--- config.mk ---
export PLATFORM = ihp-sg13g2
export DESIGN_NAME = color_channel_sequencer
export DESIGN_NICKNAME = d
export VERILOG_FILES = /design/src/rtl/color_pkg.sv /design/src/rtl/edge_sync.sv /design/src/rtl/color_channel_sequencer.sv
export SDC_FILE = /design/constraint.sdc
export NUM_CORES = 1
export LEC_CHECK = 0
export BUFFER_PORTS_ARGS = -buffer_cell sg13g2_buf_4
export CAP_MARGIN = 20
export CORE_ASPECT_RATIO = 1.5
export CORE_UTILIZATION = 55
export DETAILED_ROUTE_END_ITERATION = 8
export GPL_ROUTABILITY_DRIVEN = 0
export HOLD_SLACK_MARGIN = 0.15
export PLACE_DENSITY = 0.83
export SLEW_MARGIN = 30
export SYNTH_ARGS = -nofsm -noshare
export SYNTH_HDL_FRONTEND = slang
export SYNTH_SLANG_ARGS = --single-unit
--- constraint.sdc ---
create_clock -name clk -period 8.9 [get_ports clk]
set_input_delay 0.89 -clock clk [delete_from_list [all_inputs] [get_ports clk]]
set_output_delay 0.89 -clock clk [all_outputs]
set_load 0.02 [all_outputs]
--- src/rtl/color_pkg.sv ---
// Shared definitions for the colour channel sequencer: filter-select codes,
// channel indices, FSM state encoding and channel-search helpers.
package color_pkg;

    // S2/S3 codes driven to the sensor, {s2, s3}
    localparam logic [1:0] FILT_RED   = 2'b00;
    localparam logic [1:0] FILT_GREEN = 2'b11;
    localparam logic [1:0] FILT_BLUE  = 2'b01;
    localparam logic [1:0] FILT_CLEAR = 2'b10;

    // Channel indices, also the scan order and the SCAN_MASK bit positions
    localparam logic [1:0] CH_R = 2'd0;
    localparam logic [1:0] CH_G = 2'd1;
    localparam logic [1:0] CH_B = 2'd2;
    localparam logic [1:0] CH_C = 2'd3;

    localparam int NUM_CH = 4;

    typedef enum logic [2:0] {
        ST_IDLE    = 3'd0,
        ST_SETTLE  = 3'd1,
        ST_COUNT   = 3'd2,
        ST_STORE   = 3'd3,
        ST_PUBLISH = 3'd4
    } state_t;

    // Filter-select code for a channel index
    function automatic logic [1:0] filt_code(input logic [1:0] ch);
        logic [1:0] code;
        case (ch)
            CH_R:    code = FILT_RED;
            CH_G:    code = FILT_GREEN;
            CH_B:    code = FILT_BLUE;
            default: code = FILT_CLEAR;
        endcase
        return code;
    endfunction

    // Lowest enabled channel at or above 'start'; returns {found, index}
    function automatic logic [2:0] find_ch(input logic [3:0] mask, input logic [2:0] start);
        logic [2:0] hit;
        hit = 3'b000;
        for (int i = NUM_CH - 1; i >= 0; i--) begin
            if ((i >= int'(start)) && mask[i]) begin
                hit = {1'b1, 2'(i)};
            end
        end
        return hit;
    endfunction

endpackage

--- src/rtl/edge_sync.sv ---
// Two-flop synchroniser for the asynchronous sensor output followed by a
// rising-edge detector. pulse is high for one clk when the synchronised
// level goes 0 -> 1.
module edge_sync (
    input  logic clk,
    input  logic rst,
    input  logic din,
    output logic pulse
);

    logic meta;
    logic sync;
    logic prev;

    // Synchroniser chain plus one delayed copy for edge detection
    always_ff @(posedge clk or posedge rst) begin
        if (rst) begin
            meta <= 1'b0;
            sync <= 1'b0;
            prev <= 1'b0;
        end else begin
            meta <= din;
            sync <= meta;
            prev <= sync;
        end
    end

    assign pulse = sync & ~prev;

endmodule

--- src/rtl/color_channel_sequencer.sv ---
// Colour channel sequencer: steps the sensor filter through the enabled
// channels, counts synchronised rising edges of freq_in over a gate window
// per channel, and publishes one coherent set of counts per frame.
//
//   state      | meaning
//   -----------+-----------------------------------------------------------
//   ST_IDLE    | sensor disabled, waiting for run
//   ST_SETTLE  | filter just changed, edges ignored for SETTLE_CYCLES
//   ST_COUNT   | gate open for GATE_CYCLES, edges counted (saturating)
//   ST_STORE   | counter copied to the channel shadow, pick next channel
//   ST_PUBLISH | shadows copied to outputs, frame_valid pulsed next cycle
module color_channel_sequencer
    import color_pkg::*;
#(
    parameter int         GATE_CYCLES   = 100000,
    parameter int         SETTLE_CYCLES = 1000,
    parameter int         CNT_W         = 16,
    parameter logic [3:0] SCAN_MASK     = 4'b1111
) (
    input  logic             clk,
    input  logic             rst,
    input  logic             run,
    input  logic             freq_in,
    output logic             s2,
    output logic             s3,
    output logic             sensor_oe_n,
    output logic [CNT_W-1:0] red_cnt,
    output logic [CNT_W-1:0] green_cnt,
    output logic [CNT_W-1:0] blue_cnt,
    output logic [CNT_W-1:0] clear_cnt,
    output logic             frame_valid,
    output logic             sat
);

    localparam int TMAX = (GATE_CYCLES > SETTLE_CYCLES) ? GATE_CYCLES : SETTLE_CYCLES;
    localparam int TW   = $clog2(TMAX + 1);

    // Timer counts down from N-1 to 0, so a state lasts exactly N cycles
    localparam logic [TW-1:0]    GATE_LD   = TW'(GATE_CYCLES - 1);
    localparam logic [TW-1:0]    SETTLE_LD = TW'(SETTLE_CYCLES - 1);
    localparam logic [CNT_W-1:0] CNT_MAX   = '1;
    localparam logic [2:0]       FIRST_HIT = find_ch(SCAN_MASK, 3'd0);

    state_t           state;
    state_t           state_nxt;
    logic [TW-1:0]    tmr;
    logic             tmr_tc;
    logic [1:0]       ch;
    logic [2:0]       nxt_hit;
    logic             edge_pulse;
    logic [CNT_W-1:0] acc;
    logic             sat_frame;
    logic [CNT_W-1:0] shadow [NUM_CH];

    logic             load_settle;
    logic             load_gate;
    logic             sel_en;
    logic [1:0]       sel_ch;
    logic             oe_off;
    logic             do_store;
    logic             do_publish;

    edge_sync u_edge_sync (
        .clk   (clk),
        .rst   (rst),
        .din   (freq_in),
        .pulse (edge_pulse)
    );

    assign tmr_tc  = (tmr == '0);
    assign nxt_hit = find_ch(SCAN_MASK, {1'b0, ch} + 3'd1);

    // State register
    always_ff @(posedge clk or posedge rst) begin
        if (rst) begin
            state <= ST_IDLE;
        end else begin
            state <= state_nxt;
        end
    end

    // Next-state decode and per-state control strobes
    always_comb begin
        state_nxt   = state;
        load_settle = 1'b0;
        load_gate   = 1'b0;
        sel_en      = 1'b0;
        sel_ch      = ch;
        oe_off      = 1'b0;
        do_store    = 1'b0;
        do_publish  = 1'b0;
        case (state)
            ST_IDLE: begin
                if (run && FIRST_HIT[2]) begin
                    state_nxt   = ST_SETTLE;
                    load_settle = 1'b1;
                    sel_en      = 1'b1;
                    sel_ch      = FIRST_HIT[1:0];
                end
            end
            ST_SETTLE: begin
                if (tmr_tc) begin
                    state_nxt = ST_COUNT;
                    load_gate = 1'b1;
                end
            end
            ST_COUNT: begin
                if (tmr_tc) begin
                    state_nxt = ST_STORE;
                end
            end
            ST_STORE: begin
                do_store = 1'b1;
                if (nxt_hit[2]) begin
                    state_nxt   = ST_SETTLE;
                    load_settle = 1'b1;
                    sel_en      = 1'b1;
                    sel_ch      = nxt_hit[1:0];
                end else begin
                    state_nxt = ST_PUBLISH;
                end
            end
            ST_PUBLISH: begin
                do_publish = 1'b1;
                if (run) begin
                    state_nxt   = ST_SETTLE;
                    load_settle = 1'b1;
                    sel_en      = 1'b1;
                    sel_ch      = FIRST_HIT[1:0];
                end else begin
                    state_nxt = ST_IDLE;
                    oe_off    = 1'b1;
                end
            end
            default: begin
                state_nxt = ST_IDLE;
                oe_off    = 1'b1;
            end
        endcase
    end

    // Settle/gate down-counter, reloaded on every state entry
    always_ff @(posedge clk or posedge rst) begin
        if (rst) begin
            tmr <= '0;
        end else if (load_settle) begin
            tmr <= SETTLE_LD;
        end else if (load_gate) begin
            tmr <= GATE_LD;
        end else if (!tmr_tc) begin
            tmr <= tmr - 1'b1;
        end
    end

    // Channel select, filter pins and sensor enable
    always_ff @(posedge clk or posedge rst) begin
        if (rst) begin
            ch          <= CH_R;
            s2          <= 1'b0;
            s3          <= 1'b0;
            sensor_oe_n <= 1'b1;
        end else if (sel_en) begin
            ch          <= sel_ch;
            {s2, s3}    <= filt_code(sel_ch);
            sensor_oe_n <= 1'b0;
        end else if (oe_off) begin
            sensor_oe_n <= 1'b1;
        end
    end

    // Saturating edge counter; sat_frame remembers any overflow attempt this frame
    always_ff @(posedge clk or posedge rst) begin
        if (rst) begin
            acc       <= '0;
            sat_frame <= 1'b0;
        end else begin
            if (load_gate) begin
                acc <= '0;
            end else if ((state == ST_COUNT) && edge_pulse) begin
                if (acc == CNT_MAX) begin
                    sat_frame <= 1'b1;
                end else begin
                    acc <= acc + 1'b1;
                end
            end
            if (do_publish) begin
                sat_frame <= 1'b0;
            end
        end
    end

    // Per-channel shadow registers; masked channels are never written
    always_ff @(posedge clk or posedge rst) begin
        if (rst) begin
            for (int i = 0; i < NUM_CH; i++) begin
                shadow[i] <= '0;
            end
        end else if (do_store) begin
            shadow[ch] <= acc;
        end
    end

    // Output registers change only on publish, together with the valid pulse
    always_ff @(posedge clk or posedge rst) begin
        if (rst) begin
            red_cnt     <= '0;
            green_cnt   <= '0;
            blue_cnt    <= '0;
            clear_cnt   <= '0;
            sat         <= 1'b0;
            frame_valid <= 1'b0;
        end else begin
            frame_valid <= do_publish;
            if (do_publish) begin
                red_cnt   <= shadow[CH_R];
                green_cnt <= shadow[CH_G];
                blue_cnt  <= shadow[CH_B];
                clear_cnt <= shadow[CH_C];
                sat       <= sat_frame;
            end
        end
    end

endmodule
## Word-level counts from Yosys, hierarchy flattened

Cells that the tools add are included.

| cells by class | value |
|---|---|
| equality and inequality tests | 13 |
| bitwise gates (word level) | 3 |
| mux-type cells | 38 |
| add/subtract/negate cells | 3 |
| reductions and logical operators | 14 |
| order comparisons | 6 |

Operators with widths:

| cell | count |
|---|---|
| bitwise mux 64 bit | 1 |
| 2-to-1 mux 16 bit | 4 |
| 2-to-1 mux 17 bit | 3 |
| demux 16 bit (select 2 bit) | 1 |
| 2-to-1 mux 3 bit | 8 |
| zero test 17 bit | 1 |
| subtractor 17 x 1 -> 17 bit (second input constant) | 1 |
| adder 16 x 1 -> 16 bit (second input constant) | 1 |
| equality test 16 bit (second input constant) | 1 |
| case mux 3 bit (5 select lines) | 1 |
| 2-to-1 mux 1 bit | 14 |
| inequality test 2 bit (second input constant) | 4 |
| nonzero test 2 bit | 4 |
| equality test 3 x 2 -> 1 bit (second input constant) | 2 |
| greater-or-equal comparator 1 x 3 -> 1 bit (first input constant) | 2 |
| greater-or-equal comparator 2 x 3 -> 1 bit (first input constant) | 2 |
| case mux 2 bit (3 select lines) | 1 |
| AND reduction 3 bit | 2 |
| 2-to-1 mux 2 bit | 2 |
| case mux 1 bit (2 select lines) | 2 |
| case mux 2 bit (2 select lines) | 1 |
| OR reduction 4 bit | 1 |
| adder 2 x 1 -> 3 bit (second input constant) | 1 |
| equality test 3 x 1 -> 1 bit (second input constant) | 1 |
| 15 further kinds | 16 |

| storage, ports and cells | value |
|---|---|
| input port bits | 4 |
| register bits | 175 |
| output and inout port bits | 69 |
| logic and storage cells | 98 |

## Depth between registers and ports, before layout

| depth | value |
|---|---|
| depth after elaboration | 10 |
| mapped depth | 8 |
| depth with buffers taken out | 5 |

## Modules after synthesis

A second synthesis with hierarchy kept.

| second synthesis, totals | value |
|---|---|
| cells, all modules | 524 |
| area, all modules | 13027.4 µm² |

By module, submodules not included:

| module | area each (µm²) | times used | cells each | seq. area each (µm²) |
|---|---|---|---|---|
| color_channel_sequencer | 12862.3 | 1 | 519 | 8377.1 |
| edge_sync | 165.1 | 1 | 5 | 147.0 |

## Worst setup path after synthesis

No wires, ideal clock.

| timing | value |
|---|---|
| path kind | input to register |
| start | input run |
| end | register tmr[8] |
| arrival | 1302 ps |
| data required time | 8776 ps |
| setup time | 124 ps |
| setup slack | 7473 ps |
| path buffers | 1 |
| cell stages on the path | 5 |
| path through | nand2b_1 > nor2_1 > nor2b_1 > buf_1 > nand2b_1 |

| between the ends | value |
|---|---|
| cells in the longest elaborated chain, start to end | 3 |
| elaborated cells between the ends (all ways) | 4 |
| those cells by class | eq/ne (1); mux (3) |

RTL lines:

| what | line | text |
|---|---|---|
| from (decl) | color_channel_sequencer.sv:22 | `input logic run,` |
| 2-to-1 mux 1 bit (*) | color_channel_sequencer.sv:94, color_channel_sequencer.sv:125 |  |
| case mux 1 bit (2 select lines) (*) | color_channel_sequencer.sv:92 | `case (state)` |
| inequality test 3 x 1 -> 1 bit (no source line) / 2-to-1 mux 17 bit (equally long branches) | - |  |
| to (signal assigned) | color_channel_sequencer.sv:151 | `tmr <= tmr - 1'b1;` |
| to (decl) | color_channel_sequencer.sv:46 | `logic [TW-1:0] tmr;` |

Every way passes the cells marked *; elsewhere a longest branch is shown, timed or not.
A chain may end at the register's enable or synchronous reset.

==> reports/metrics.cfg <==
[routing]
dr.pass1.iters = 4
drcViolationCount = 0
wl_per_cell_um = 30.9
dr_total_vias = 4392
viasPerCell = 6.57
wirelength_mm = 20.6
drt-initial-drc-count = 217
ant_nets = 0

[finish]
insertedDiodeCount = 0
final_nets = 660
syn_to_final_growth_pct = 19.3
stdcell_count = 668
drive_above_1_share_pct = 20.5
fin_util_pct = 67.2

[floorplanning]
ios = 73
dieArea_um2 = 36100
num_tap_cells = 0
std_cell_rows = 49
die_w_um = 161
start_util_pct = 56.3
core_region_area_um2 = 23300
dieHeight_um = 224

[clocking]
clock-root-buffer = buf_8
clockBufferDepth = 3
cts_hold_buffers = 0
cts_setup_buffers = 0
insertion_delay_ns = 0.37
ctsHtreeMaxLevel = 5
tritoncts = done
clock_sinks = 174
post_cts_resized = 0
clk_pin_slew_ns = 0.03
cts_buffers = 49

[sta]
hold_viol_final = 0
post-route-period-util_pct = 20.5
setup_viol = 0
tightest_slew_ns = 0.399
skew_ns = 0.00811
drv_fanout = 1
fin_setup_tns_ns = 0
hold-worst-slack_ns = 0.199
clock.fmax_mhz = 548
fin_crit_ns = 1.83
rsz0062_at_grt = no
drv_slew = 0
slew_headroom_pct = 84.1

[worst_hold_path]
hold_path.class = flop to flop
min-delay-start = u_edge_sync.meta

[job]
cap_violations = 0

[logic_synthesis]
synth_area_um2 = 13100
yosysTopAreaCellShare_pct = 65.0
syn-num-nets = 528
synth_seq_area_share_pct = 65.0
postSynthAreaPerCell_um2 = 25.0
netlist_top_cells_area = dfrbpq_1 65%, mux2_1 18%, nor3_1 1.3%
yosys_warnings = 1
yosys.area.top_type = dfrbpq_1
synth_ff_type = dfrbpq_1
synth_cell_types = 34
ys_ff_latch = 174
netlist_instances = 524

[global_routing]
first_global_vias = 4668
grt.total_usage_pct = 7.83
grt_overflow = 0
antenna_found_initial = 0
grt_max_degree = 17
grt_pass1_wl_mm = 32.7

[placed_design]
dpl.cell_count = 605
dp_hpwl_mm = 15.1
io_buffers = 72

[power]
p_leak_nw = 612
powerDensity_nw_per_um2 = 118
vdd_drop_max_mv = 1.70

[critical_path]
critPathLaunchType = input pin
crit_type = input pin to asynchronous set/reset pin
path_max_fanout = 8
timing.rr.start = state[0]
crit_path_end_kind = asynchronous set/reset pin
crit_arrival_ns = 2.01
startpoint = rst
cp.required_ns = 9.09

[run_status]
status = finished with violations
violations = fanout limit

where the power goes:
group / total [mW] / internal [mW] / switching [mW]
clock: 0.785 / 0.537 / 0.247
combinational: 0.0130 / 0.00242 / 0.0105
sequential: 1.05 / 1.05 / 0.000182
worst max-delay path: stages:
cell and delay [ns]:
buf_4 0.06, inv_1 0.14, buf_1 0.18, buf_1 0.23
buf_1 0.26, buf_1 0.25
path summary, 6_finish.rpt:
path	cells past startpoint	slack [ns]	end
max in group clk	6	7.12	shadow[51]
hold reg to reg	0	0.20	u_edge_sync.sync
hold / removal	0	0.20	u_edge_sync.sync
min in group asynchronous	2	0.86	clear_cnt[3]
setup reg to reg	6	7.12	shadow[51]
setup / recovery	6	7.07	blue_cnt[6]
layer usage:
layer   routed length, um  global-route usage (%)  vias up
Metal1                  -                       -     2249
Metal2              11600                    20.7     2074
Metal3               8500                    11.3       69
Metal4                470                   0.442        0
Metal5                  0                       0        -
state kept, by name (all words and copies together) (netlist names):
register / cells
acc: 16
blue_cnt: 16
ch: 2
clear_cnt: 16
frame_valid: 1
green_cnt: 16
red_cnt: 16
s3: 1
sat: 1
sat_frame: 1
sensor_oe_n: 1
shadow: 64
state: 3
tmr: 17
u_edge_sync.meta: 1
u_edge_sync.prev: 1
u_edge_sync.sync: 1
cells in the mapped netlist, types with 3 or more instances:
cell type,instances
mux2_1,131
nor2_2,8
nor4_2,4
nand2_1,10
and4_1,3
or4_1,3
nor2b_1,4
nand3_1,7
buf_1,20
dfrbpq_1,174
xnor2_1,11
nor4_1,4
nor3_1,19
or2_1,4
buf_2,15
and2_1,7
inv_1,9
nand4_1,4
o21ai_1,15
nor2_1,21
a21oi_1,17
xor2_1,4
buf_8,5
nand2b_1,11
through the flow:
stage               cell area [um^2]  total power, mW  setup slack [ns]
floorplan                      13100             1.08              4.85
global placement               14100             1.07              6.79
detailed placement             14100             1.08              6.70
CTS                            15700             1.86              7.07
global route                   15700             1.89              6.95
finish                         15700             1.85              7.07
logic make-up after synthesis:
| logic type | after synthesis | synth area share, % |
|---|---|---|
| mux | 131 | 18.1 |
| xor+xnor | 15 | 1.66 |
| buf+inv | 51 | 3.87 |
| simple gates | 117 | 8.77 |
| compound gates | 36 | 2.64 |
| flops | 174 | 65.0 |
cell usage in the layout (no fill, tap or decap), types with 8 or more instances in the layout:
cell type / synthesis / layout
nor3_1: 19 / 19
dfrbpq_1: 174 / 174
nand2b_1: 11 / 11
buf_4: 1 / 72
buf_16: 1 / 16
mux2_1: 131 / 131
a21oi_1: 17 / 17
nor2_2: 8 / 8
nand2_1: 10 / 10
inv_1: 9 / 23
buf_8: 5 / 33
o21ai_1: 15 / 15
nor2_1: 21 / 21
buf_1: 20 / 51
xnor2_1: 11 / 11
cell type report:
class | count | area (um^2)
fill | 983 | 7630
clock buffer | 49 | 1500
sequential | 174 | 8520
multi-input combinational | 299 | 4090
clock inverter | 14 | 76.2
inverter | 9 | 49.0
timing repair buffer | 123 | 1420
Note: power is estimated with default switching activity, not from simulation.
